`config.mk`:
```
export PLATFORM = asap7
export DESIGN_NAME = even_odd_tally
export DESIGN_NICKNAME = d
export VERILOG_FILES = /design/src/rtl/even_odd_tally.sv
export SDC_FILE = /design/constraint.sdc
export NUM_CORES = 1
export LEC_CHECK = 0
export BUFFER_PORTS_ARGS = -buffer_cell BUFx2_ASAP7_75t_R
export CAP_MARGIN = 20
export CELL_PAD_IN_SITES_DETAIL_PLACEMENT = 0
export CELL_PAD_IN_SITES_GLOBAL_PLACEMENT = 1
export CORE_UTILIZATION = 40
export CORNER = WC
export CTS_BUF_LIST = BUFx4_ASAP7_75t_R BUFx8_ASAP7_75t_R BUFx16f_ASAP7_75t_R
export DETAILED_ROUTE_END_ITERATION = 10
export GPL_TIMING_DRIVEN = 0
export MAX_ROUTING_LAYER = M5
export PLACE_DENSITY = 0.85
export SLEW_MARGIN = 20
export SYNTH_ARGS = -nofsm -noshare
export SYNTH_HDL_FRONTEND = slang
export SYNTH_SLANG_ARGS = --single-unit
export TNS_END_PERCENT = 20
```
`constraint.sdc`:
```
# times in ps, capacitances in fF
create_clock -name clk -period 660 [get_ports clk]
set_input_delay 0 -clock clk [delete_from_list [all_inputs] [get_ports clk]]
set_output_delay 0 -clock clk [all_outputs]
set_load 1 [all_outputs]
```
`src/rtl/even_odd_tally.sv`:
```
// even_odd_tally: frames a stream of flagged samples into groups of FRAME_LEN
// and reports per-class counts/sums plus a count of inconsistent flags.
//
// state  | meaning
// ACCUM  | accepting samples, totals accumulate
// REPORT | frame complete, result held until out_ready
module even_odd_tally #(
  parameter int DATA_W    = 8,
  parameter int FRAME_LEN = 8,
  parameter int CNT_W     = 8,
  parameter int SUM_W     = 16
) (
  input  logic              clk,
  input  logic              rst,
  input  logic              in_valid,
  output logic              in_ready,
  input  logic [DATA_W-1:0] num,
  input  logic              even,
  input  logic              odd,
  output logic              out_valid,
  input  logic              out_ready,
  output logic [CNT_W-1:0]  even_cnt,
  output logic [CNT_W-1:0]  odd_cnt,
  output logic [SUM_W-1:0]  even_sum,
  output logic [SUM_W-1:0]  odd_sum,
  output logic [CNT_W-1:0]  err_cnt
);

  localparam int IDX_W = (FRAME_LEN > 1) ? $clog2(FRAME_LEN) : 1;
  localparam logic [IDX_W-1:0] LAST_IDX = IDX_W'(FRAME_LEN - 1);

  typedef enum logic {ACCUM = 1'b0, REPORT = 1'b1} state_t;

  state_t             state_q, state_d;
  logic [IDX_W-1:0]   idx_q, idx_d;
  logic [CNT_W-1:0]   even_cnt_q, even_cnt_d;
  logic [CNT_W-1:0]   odd_cnt_q, odd_cnt_d;
  logic [CNT_W-1:0]   err_cnt_q, err_cnt_d;
  logic [SUM_W-1:0]   even_sum_q, even_sum_d;
  logic [SUM_W-1:0]   odd_sum_q, odd_sum_d;
  logic               accept;

  assign in_ready  = (state_q == ACCUM);
  assign out_valid = (state_q == REPORT);
  assign accept    = in_valid && in_ready;

  // Next-state: classify accepted samples, close the frame, clear on hand-off.
  always_comb begin
    state_d    = state_q;
    idx_d      = idx_q;
    even_cnt_d = even_cnt_q;
    odd_cnt_d  = odd_cnt_q;
    err_cnt_d  = err_cnt_q;
    even_sum_d = even_sum_q;
    odd_sum_d  = odd_sum_q;
    case (state_q)
      ACCUM: begin
        if (accept) begin
          if (even && !odd) begin
            even_cnt_d = even_cnt_q + CNT_W'(1);
            even_sum_d = even_sum_q + SUM_W'(num);
          end else if (odd && !even) begin
            odd_cnt_d = odd_cnt_q + CNT_W'(1);
            odd_sum_d = odd_sum_q + SUM_W'(num);
          end else begin
            err_cnt_d = err_cnt_q + CNT_W'(1);
          end
          // The index is left at LAST_IDX; it is cleared when the result is taken.
          if (idx_q == LAST_IDX) begin
            state_d = REPORT;
          end else begin
            idx_d = idx_q + IDX_W'(1);
          end
        end
      end
      REPORT: begin
        if (out_ready) begin
          state_d    = ACCUM;
          idx_d      = '0;
          even_cnt_d = '0;
          odd_cnt_d  = '0;
          err_cnt_d  = '0;
          even_sum_d = '0;
          odd_sum_d  = '0;
        end
      end
      default: state_d = ACCUM;
    endcase
  end

  // State and totals registers; reset discards any partial or pending frame.
  always_ff @(posedge clk) begin
    if (rst) begin
      state_q    <= ACCUM;
      idx_q      <= '0;
      even_cnt_q <= '0;
      odd_cnt_q  <= '0;
      err_cnt_q  <= '0;
      even_sum_q <= '0;
      odd_sum_q  <= '0;
    end else begin
      state_q    <= state_d;
      idx_q      <= idx_d;
      even_cnt_q <= even_cnt_d;
      odd_cnt_q  <= odd_cnt_d;
      err_cnt_q  <= err_cnt_d;
      even_sum_q <= even_sum_d;
      odd_sum_q  <= odd_sum_d;
    end
  end

  assign even_cnt = even_cnt_q;
  assign odd_cnt  = odd_cnt_q;
  assign err_cnt  = err_cnt_q;
  assign even_sum = even_sum_q;
  assign odd_sum  = odd_sum_q;

endmodule

```
==> results of run 1 <==
[what timing repair did]
item                      in CTS  in global routing
hold endpoints to repair      17                  0
hold buffers                   7                  0
setup buffers                  0                  0
[tightest hold or removal path, stage by stage]
cell and delay, ps:
BUFx2 24, NAND2x1 21, AND2x2 44, AND3x1 27
[layout make-up]
cell class / instances / area share [%]
plain buffers: 15 / 1.972
clock buffers: 13 / 2.545
clock inverters: 3 / 0.3210
inverters: 77 / 5.320
multi-input cells: 281 / 49.99
flip-flops and latches: 60 / 27.52
well taps: 84 / 3.852
repair buffers: 74 / 8.484
[Yosys cell counts (3+ instances only)]
library cell  number  area share [%]
BUFx2             12             1.6
AO22x1            11             2.7
AOI21x1            6             1.3
NOR2x1             8             1.3
OR4x1              5            0.95
XNOR2x1            3            0.97
DFFHQNx1          60              32
AND2x4             3            0.81
OR3x1             27             4.4
AND2x2            44             7.1
OAI22x1            3            0.81
NAND3x1            4             1.2
XOR2x2             7             2.1
AO21x1            22             3.6
NAND2x1           19             3.1
XNOR2x2           29             8.6
OA211x2            9             1.9
AND4x1             3            0.57
AND3x1            20             3.2
AO32x1             6             1.3
OR2x2              4            0.65
OA21x2             6             1.1
MAJx2              9             2.2
INVx1             76             6.2
AO221x1            4             1.1
OAI21x1           14             3.0
[cell families (layout without fill, tap and decap cells)]
| group | Yosys count | after routing | synth area share [%] |
|---|---|---|---|
| XOR/XNOR | 39 | 39 | 11.68 |
| AO/OA/AOI/OAI | 89 | 89 | 19.55 |
| buffers and inverters | 92 | 182 | 8.599 |
| flip-flops | 60 | 60 | 32.45 |
| AND/OR/NAND/NOR | 142 | 142 | 24.77 |
| adder cells (fa/ha/maj) | 11 | 11 | 2.948 |
[routing by layer]
metal	global-route usage [%]	routed length [um]	vias to the layer above
M3	14.39	501	200
M2	17.01	468	2127
M4	1.946	77	49
M6	-	0	0
M1	-	-	1602
M7	-	0	-
M5	2.651	45	0
[where the power goes]
group | internal [uW] | switching (uW)
sequential | 86.7 | 1.82
combinational | 13.8 | 14.0
clock | 36.5 | 31.6
[worst paths after layout]
check                 end  slack [ps]  cells past startpoint
max          even_sum[14]         107                     10
min           even_cnt[3]           3                      4
max reg2reg  even_sum[14]         107                     10
min reg2reg    odd_cnt[6]          98                      2
[metrics by stage]
step	utilization, %	instance area (sq um)	hold WS [ps]	power [uW]
finish	48.52	63.58	3.366	185.3
floorplan	-	53.92	32.84	114.2
global placement	46.74	61.25	70.50	119.7
global route	48.52	63.58	3.242	190.6
CTS	48.52	63.58	0.4520	186.3
detailed placement	46.74	61.25	71.34	120.0
[flip-flops by register name, indices dropped and copies added, names as in the netlist]
signal / count
odd_cnt: 8
idx_q: 3
err_cnt: 8
even_cnt: 8
out_valid: 1
even_sum: 16
odd_sum: 16
==> qor.yml, run 1 <==
route:
  avgRoutedWirePerCell_um: 1.801
  vias: 3978
  drc: 0
  ant_nets: 0
  viasPerCell: 6.554
  drt_wl_total_um: 1093
  initialDrtViolationCount: 52
  drtPass1Iterations: 4
timing:
  finalClockSkew_ps: 5.720
  slew-limit-headroom_pct: 69.71
  setup_ws_ps: 107.4
  period_share_pct: 83.73
  fin_tns_setup_ps: 0
  layout_min_cycle_time_ps: 552.6
  setup_viol: 0
  tightest_slew_ps: 96.92
  grt_setup_unrepaired: "no"
  report.final.slew_viol_count: 0
  hold_viol: 0
  fmax_mhz: 1810
place:
  dp_hpwl_um: 856.4
  dp_cells: 584
  gp_congestion: 0.5541
  pre_cts_ws_ps: 107.1
  io_buffers: 67
outcome:
  outcome: "completed"
global_routing:
  grt_pass1_vias: 3795
  grt_max_degree: 11
  grt_first_pass_wirelength_um: 1731
  track_usage_pct: 9.598
  grt.overflow.total: 0
worst_setup_path:
  crit_buf_inv: 2
  cp_max_fo: 5
  worstPathArrival_ps: 641
  slowest_delay_ps: 92
  crit_chain: "INVx1 > AND2x2 > FAx1 > INVx1 > MAJx2 > AO221x1 > AO32x1 > NAND3x1 > XNOR2x2 > AND2x2"
  crit_family: "compound AO/OA/AOI/OAI gates"
  critPathKind: "flip-flop to flip-flop"
  cp-startpoint: "even_sum[0]"
  endpoint_kind: "flip-flop"
  slowest_stage: "DFFHQNx1"
  worstPathRequired_ps: 748
  startpoint_type: "flip-flop"
  reg2reg_from: "even_sum[0]"
cts:
  cts.path.max_buffers: 2
  cts_sinks: 60
  cts_root_buf: "BUFx4"
  h-tree-depth: 3
  cts_tree: "built"
  cts_inserted_buffers: 9
  cts_resized: 0
  insertion_delay_ps: 90
  clk_pin_slew_ps: 32
die:
  die-area_sq_um: 185.2
  io_pins: 72
  start_util_pct: 41.14
  die_h_um: 13.61
  dieWidth_um: 13.61
  core_area_sq_um: 131.0
  row_count: 42
layout:
  multi_input_area_sq_um: 31.78
  final-seq-area_sq_um: 17.50
  nFillCells: 700
  synthToLayoutAreaGrowth_pct: 17.93
  drive_gt1_share_pct: 42.64
  layout.nets: 534
  mostFrequentLayoutCells: "86 x BUFx2, 76 x INVx1, 60 x DFFHQNx1"
  layout_commonest_cell: "BUFx2"
  antenna_cells: 0
  instances_no_fill: 607
power_and_ir_drop:
  leakage_uw: 0.8745
  ir_drop_uv: 945.4
  power.density_nw_per_um2: 2914
synthesis:
  syn_area_per_cell_sq_um: 0.1245
  ys_seq_elements: 60
  netlist_area_sq_um: 53.92
  yosysUniqueCellTypes: 40
  syn_nets: 449
  synthArstFlopShare_pct: 0
  yosysSeqAreaShare_pct: 32.45
  postSynthCellCount: 433
  yosysWarnings: 1
  ys.flop_type: "DFFHQNx1"
min_path:
  hold_start: "out_ready"
  hold_path_class: "input pin to flip-flop"
run:
  max_cap_viol_count: 0
Power figures use the tool's default switching activity.
==> run 2: changes to the inputs <==
--- a/config.mk
+++ b/config.mk
@@ -15,7 +15,7 @@
 export DETAILED_ROUTE_END_ITERATION = 10
 export GPL_TIMING_DRIVEN = 0
 export MAX_ROUTING_LAYER = M5
-export PLACE_DENSITY = 0.85
+export PLACE_DENSITY = 0.88
 export SLEW_MARGIN = 20
 export SYNTH_ARGS = -nofsm -noshare
 export SYNTH_HDL_FRONTEND = slang
==> constraint.sdc (replaced) <==
# times in ps, capacitances in fF
create_clock -name clk -period 500 [get_ports clk]
set_input_delay 0 -clock clk [delete_from_list [all_inputs] [get_ports clk]]
set_output_delay 0 -clock clk [all_outputs]
set_load 1 [all_outputs]
==> run 2 against run 1 <==
Net effect:
- setup slack got worse by 110 ps
- maximum frequency grew 11%
- utilization up 0.75 points
- design area grew 1.5%
- clock skew is 0.056 ps higher
- final cell count is 1.5% higher
==> qor.yml, run 2 (synthesis gave the netlist of run 1 again) <==
run:
  max_cap_viol_count: 0  # unchanged
global_routing:
  grt_max_degree: 11  # unchanged
  track_usage_pct: 9.640  # +0.041 points
  grt_first_pass_wirelength_um: 1754  # +1.3%
  grt_pass1_vias: 3855  # +1.6%
  grt.overflow.total: 0  # unchanged
power_and_ir_drop:
  p_switching_uw: 62.67  # +32%
  power.internal_uw: 181.5  # +32%
  power.density_nw_per_um2: 3796  # +30%
  p_sw_share_pct: 25.58  # about the same
  leakage_uw: 0.8986  # +2.8%
  power.share.combinational_pct: 15.7  # +0.3 points
  ir_drop_uv: 1480  # +57%
  clkPwrFrac_pct: 36.6  # -0.2 points
  seqPwrFrac_pct: 47.7  # -0.2 points
layout:
  antenna_cells: 0  # unchanged
  layout_commonest_cell: "BUFx2"
  drive_gt1_share_pct: 44.74  # +2.1 points
  post-route-cell-area_sq_um: 64.56  # +1.5%
  nFillCells: 672  # -4.0%
  synthToLayoutAreaGrowth_pct: 19.74
  layout.nets: 543  # +1.7%
  mostFrequentLayoutCells: "94 x BUFx2, 73 x INVx1, 60 x DFFHQNx1"
worst_setup_path:
  critPathKind: "flip-flop to flip-flop"
  cp_max_fo: 4  # -1
  worstPathArrival_ps: 586  # -55 ps
  slowest_delay_ps: 90  # -2 ps
  worstPathRequired_ps: 587  # -161 ps
  crit_cells: 10  # unchanged
  crit_chain: "INVx2 > AND2x4 > FAx1 > INVx1 > MAJx2 > AO221x2 > AO32x1 > NAND3x1 > XNOR2x2 > AND2x2"
  r2r_cells: 10  # unchanged
  crit_family: "compound AO/OA/AOI/OAI gates"
  crit_buf_inv: 2  # unchanged
  startpoint_type: "flip-flop"
  slowest_stage: "DFFHQNx1"
  endpoint_kind: "flip-flop"
cts:
  clk_pin_slew_ps: 31  # about the same
  cts_tree: "built"
  cts_inserted_buffers: 9  # unchanged
  cts_root_buf: "BUFx4"
  cts_sinks: 60  # unchanged
  h-tree-depth: 3  # unchanged
  insertion_delay_ps: 90  # about the same
  cts.path.max_buffers: 2  # unchanged
timing:
  report.final.slew_viol_count: 0  # unchanged
  layout_min_cycle_time_ps: 498.9  # -53.66 ps
  tightest_slew_ps: 103.3  # +6.407 ps
  finalClockSkew_ps: 5.776  # +0.05593 ps
  period_share_pct: 99.79  # +16 points
  setup_ws_ps: 1.053  # -106.3 ps
  grt_setup_unrepaired: "yes"
  setup_viol: 0  # unchanged
  slew-limit-headroom_pct: 67.71  # -2.0 points
  fmax_mhz: 2004  # +11%
  hold_viol: 0  # unchanged
route:
  initialDrtViolationCount: 28  # -46%
  drc: 0  # unchanged
  ant_nets: 0  # unchanged
  vias: 3999  # +0.53%
  drtPass1Iterations: 4  # unchanged
  drt_wl_total_um: 1093  # unchanged
  viasPerCell: 6.492  # -0.94%
  avgRoutedWirePerCell_um: 1.774  # -1.5%
place:
  gp_congestion: 0.5486  # -0.99%
  place_area_sq_um: 61.32  # +0.12%
  dp_hpwl_um: 841.2  # -1.8%
  pre_cts_ws_ps: -41.31  # -148.4 ps
  io_buffers: 67  # unchanged
die:
  dieWidth_um: 13.61  # unchanged
  die-area_sq_um: 185.2  # unchanged
  die_h_um: 13.61  # unchanged
  core_area_sq_um: 131.0  # unchanged
  io_pins: 72  # unchanged
  row_count: 42  # unchanged
  start_util_pct: 41.14  # unchanged
min_path:
  hold_path_class: "input pin to flip-flop"
  hold_path_depth: 4  # unchanged
outcome:
  outcome: "completed"
run 2: area by class of cell:
class / count / area [sq um] / share of cell area (%)
clock buffer: 13 / 1.618 / 2.507
sequential: 60 / 17.50 / 27.10
buffer: 15 / 1.254 / 1.942
multi-input combinational: 281 / 32.05 / 49.64
clock inverter: 3 / 0.2041 / 0.3162
inverter: 77 / 3.426 / 5.307
tap: 84 / 2.449 / 3.794
timing repair buffer: 83 / 6.065 / 9.395
run 2: worst paths after layout:
check / startpoint / to / slack (ps)
worst max register to register: even_sum[0] / even_sum[14] / 1
worst min-delay path: odd / even_sum[1] / 2
worst min register to register: err_cnt[0] / err_cnt[0] / 97
worst max-delay path: even_sum[0] / even_sum[14] / 1
run 2: layer usage:
metal | wire length [um] | global-route usage, % | up-vias
M6 | 0 | - | 0
M2 | 461 | 17.03 | 2144
M7 | 0 | - | -
M1 | - | - | 1620
M4 | 83 | 2.252 | 41
M3 | 507 | 14.56 | 194
M5 | 41 | 2.262 | 0
run 2: stage by stage:
stage	instances	setup TNS, ps	util (%)	total power [uW]	hold WS [ps]
global placement	584	-216.1	46.80	157.8	70.88
CTS	614	0	49.13	246.0	0.1314
detailed placement	584	-216.4	46.80	158.1	71.05
global route	616	-42.87	49.27	251.8	1.293
floorplan	433	-29.37	-	150.5	32.84
finish	616	0	49.27	245.1	1.967
run 2: what timing repair did:
| action | in CTS | in global routing |
|---|---|---|
| hold buffers | 6 | 0 |
| gates resized for setup | 4 | 2 |
| cloned | 0 | 0 |
| pin swaps | 9 | 7 |
| setup buffers | 8 | 2 |
| endpoints found under the hold margin | 17 | 0 |
| setup endpoints to repair | 9 | 8 |
run 2: worst min-delay path, delay by kind of cell:
family	cells	cell delay [ps]
AOI/OAI and AO/OA	1	15
buffers and inverters	1	30
and+or+nand+nor	2	68
run 2: power groups by stage:
stage,Clock [uW],Combinational [uW],Sequential [uW]
floorplan,0,29.5,121
global placement,0,36.5,121
detailed placement,0,36.8,121
CTS,90.7,38.3,117
global route,94.4,40.4,117
finish,89.7,38.4,117
==> run 3: changes to the inputs <==
--- a/config.mk
+++ b/config.mk
@@ -11,7 +11,6 @@
 export CELL_PAD_IN_SITES_GLOBAL_PLACEMENT = 1
 export CORE_UTILIZATION = 40
 export CORNER = WC
-export CTS_BUF_LIST = BUFx4_ASAP7_75t_R BUFx8_ASAP7_75t_R BUFx16f_ASAP7_75t_R
 export DETAILED_ROUTE_END_ITERATION = 10
 export GPL_TIMING_DRIVEN = 0
 export MAX_ROUTING_LAYER = M5
==> run 3 against run 2 <==
Net effect:
- hold slack worse by 1.6 ps
- register-to-register slack about the same
- sequential power about the same
- final cell count up 0.16%
- clock-buffer cell count up 1
- sequential share of layout area down 0.091 points
- critical path type unchanged
- clock power up 7.4%
- global-route usage up 0.095 points
==> qor.yml, run 3 (synthesis gave the netlist of run 1 again) <==
timing:
  slew-limit-headroom_pct: 67.23  # -0.48 points
  layout_min_cycle_time_ps: 498.4  # -0.5767 ps
  hold_viol: 0  # unchanged
  fmax_mhz: 2007  # +0.12%
  setup_viol: 0  # unchanged
  report.final.slew_viol_count: 0  # unchanged
  tightest_slew_ps: 104.9  # +1.536 ps
  whs_ps: 0.3675  # -1.599 ps
  period_share_pct: 99.67  # -0.12 points
  grt_setup_unrepaired: "yes"
  finalClockSkew_ps: 5.824  # +0.04822 ps
cts:
  cts_root_buf: "BUFx4"
  cts_tree: "built"
  clk_pin_slew_ps: 32  # about the same
  h-tree-depth: 3  # unchanged
  insertion_delay_ps: 90  # about the same
  cts.path.max_buffers: 2  # unchanged
  cts_sinks: 60  # unchanged
  cts_inserted_buffers: 9  # unchanged
worst_setup_path:
  endpoint_kind: "flip-flop"
  crit_buf_inv: 2  # unchanged
  startpoint_type: "flip-flop"
  worstPathRequired_ps: 570  # -16 ps
  crit_top_cell: "AND2x2"
  ff2ff_setup_slack_ps: 2  # about the same
  critPathKind: "flip-flop to flip-flop"
  slowest_delay_ps: 91  # about the same
  cp_max_fo: 6  # +2
  slowest_stage: "DFFHQNx1"
  crit_chain: "INVx2 > AND2x2 > FAx1 > INVx1 > MAJx2 > AO221x1 > AND5x2 > OA211x2 > XNOR2x2 > AND2x2"
  crit_family: "simple AND/OR/NAND/NOR gates"
  worstPathArrival_ps: 569  # -17 ps
  crit_cells: 10  # unchanged
  r2r_cells: 10  # unchanged
global_routing:
  track_usage_pct: 9.735  # +0.095 points
  grt_max_degree: 11  # unchanged
  grt_first_pass_wirelength_um: 1767  # +0.74%
  grt.overflow.total: 0  # unchanged
  grt_pass1_vias: 3867  # +0.31%
place:
  dp_cells: 584  # unchanged
  dp_hpwl_um: 841.2  # unchanged
  gp_congestion: 0.5486  # unchanged
  io_buffers: 67  # unchanged
route:
  ant_nets: 0  # unchanged
  wl_m3_um: 507  # unchanged
  viasPerCell: 6.476  # -0.24%
  avgRoutedWirePerCell_um: 1.780  # +0.29%
  drt_wl_total_um: 1098  # +0.46%
  wl_m2_um: 459  # -0.43%
  drc: 0  # unchanged
  m4_length_um: 86  # +3.6%
  drtPass1Iterations: 4  # unchanged
  vias: 3996  # -0.075%
  initialDrtViolationCount: 40  # +43%
  highest_layer: "M5"
die:
  dieWidth_um: 13.61  # unchanged
  io_pins: 72  # unchanged
  die-area_sq_um: 185.2  # unchanged
  start_util_pct: 41.14  # unchanged
  core_area_sq_um: 131.0  # unchanged
  row_count: 42  # unchanged
  die_h_um: 13.61  # unchanged
layout:
  drive_gt1_share_pct: 44.84  # +0.10 points
  mostFrequentLayoutCells: "97 x BUFx2, 73 x INVx1, 60 x DFFHQNx1"
  nFillCells: 679  # +1.0%
  layout.nets: 544  # +0.18%
  instances_no_fill: 617  # +0.16%
  layout_commonest_cell: "BUFx2"
  multi_input_area_sq_um: 32.05  # unchanged
  synthToLayoutAreaGrowth_pct: 20.15
  antenna_cells: 0  # unchanged
  final-seq-area_sq_um: 17.50  # unchanged
power_and_ir_drop:
  ir_drop_uv: 1324  # -11%
  leakage_uw: 0.9031  # +0.50%
  power.density_nw_per_um2: 3887  # +2.4%
outcome:
  outcome: "completed"
run:
  max_cap_viol_count: 0  # unchanged
min_path:
  hold_path_class: "input pin to flip-flop"
  hold_path_depth: 4  # unchanged
## run 3: timing repair
action,4_1_cts,5_1_grt
endpoints found under the setup margin,9,8
pin swaps,9,7
cloned,0,0
gates resized for setup,4,2
setup buffers,8,2
hold buffers,7,0
hold endpoints to repair,17,0
## run 3: worst register-to-register path, delay by kind of cell (launching register included)
| family | cells | stage delay (ps) |
|---|---|---|
| buf+inv | 2 | 39 |
| fa+ha+maj | 2 | 82 |
| flops | 1 | 91 |
| xor+xnor | 1 | 44 |
| compound gates | 2 | 111 |
| simple gates | 3 | 112 |
## run 3: stage by stage
stage          cell area [sq um]  power (uW)  setup WS (ps)  setup TNS (ps)  utilization, %
2_1_floorplan              53.99       150.5         -15.39          -29.37               -
3_3_place_gp               61.32       157.8         -43.82          -216.1           46.80
3_5_place_dp               61.32       158.1         -41.31          -216.4           46.80
4_1_cts                    64.60       252.7          1.041               0           49.30
5_1_grt                    64.78       258.5         -14.35          -40.66           49.43
6_report                   64.78       251.8          1.630               0           49.43
## run 3: metal layers
layer	track usage, %	vias up
M7	-	-
M6	-	0
M5	2.468	0
M4	2.252	46
M3	14.59	198
M2	17.19	2130
M1	-	1622
## run 3: area by class of cell
type                            count  area share, %
Clock inverter                      2         0.2251
Clock buffer                       14          2.813
Timing Repair Buffer               84          9.476
Inverter                           77          5.289
Sequential cell                    60          27.01
Tap cell                           84          3.781
Multi-Input combinational cell    281          49.47
Buffer                             15          1.936
## run 3: where the power goes
part	internal [uW]	total, uW	switching, uW	leakage, uW
logic	18.9	38.5	19.0	0.715
clock network	54.6	96.3	41.7	0.0349
registers	114	117	2.34	0.153
total	188	252	63.0	0.903
## run 3: path summary, 6_finish.rpt
check | from | endpoint
min reg2reg | err_cnt[0] | err_cnt[0]
min | odd | even_sum[1]
max | odd_sum[0] | odd_sum[10]
max reg2reg | odd_sum[0] | odd_sum[10]
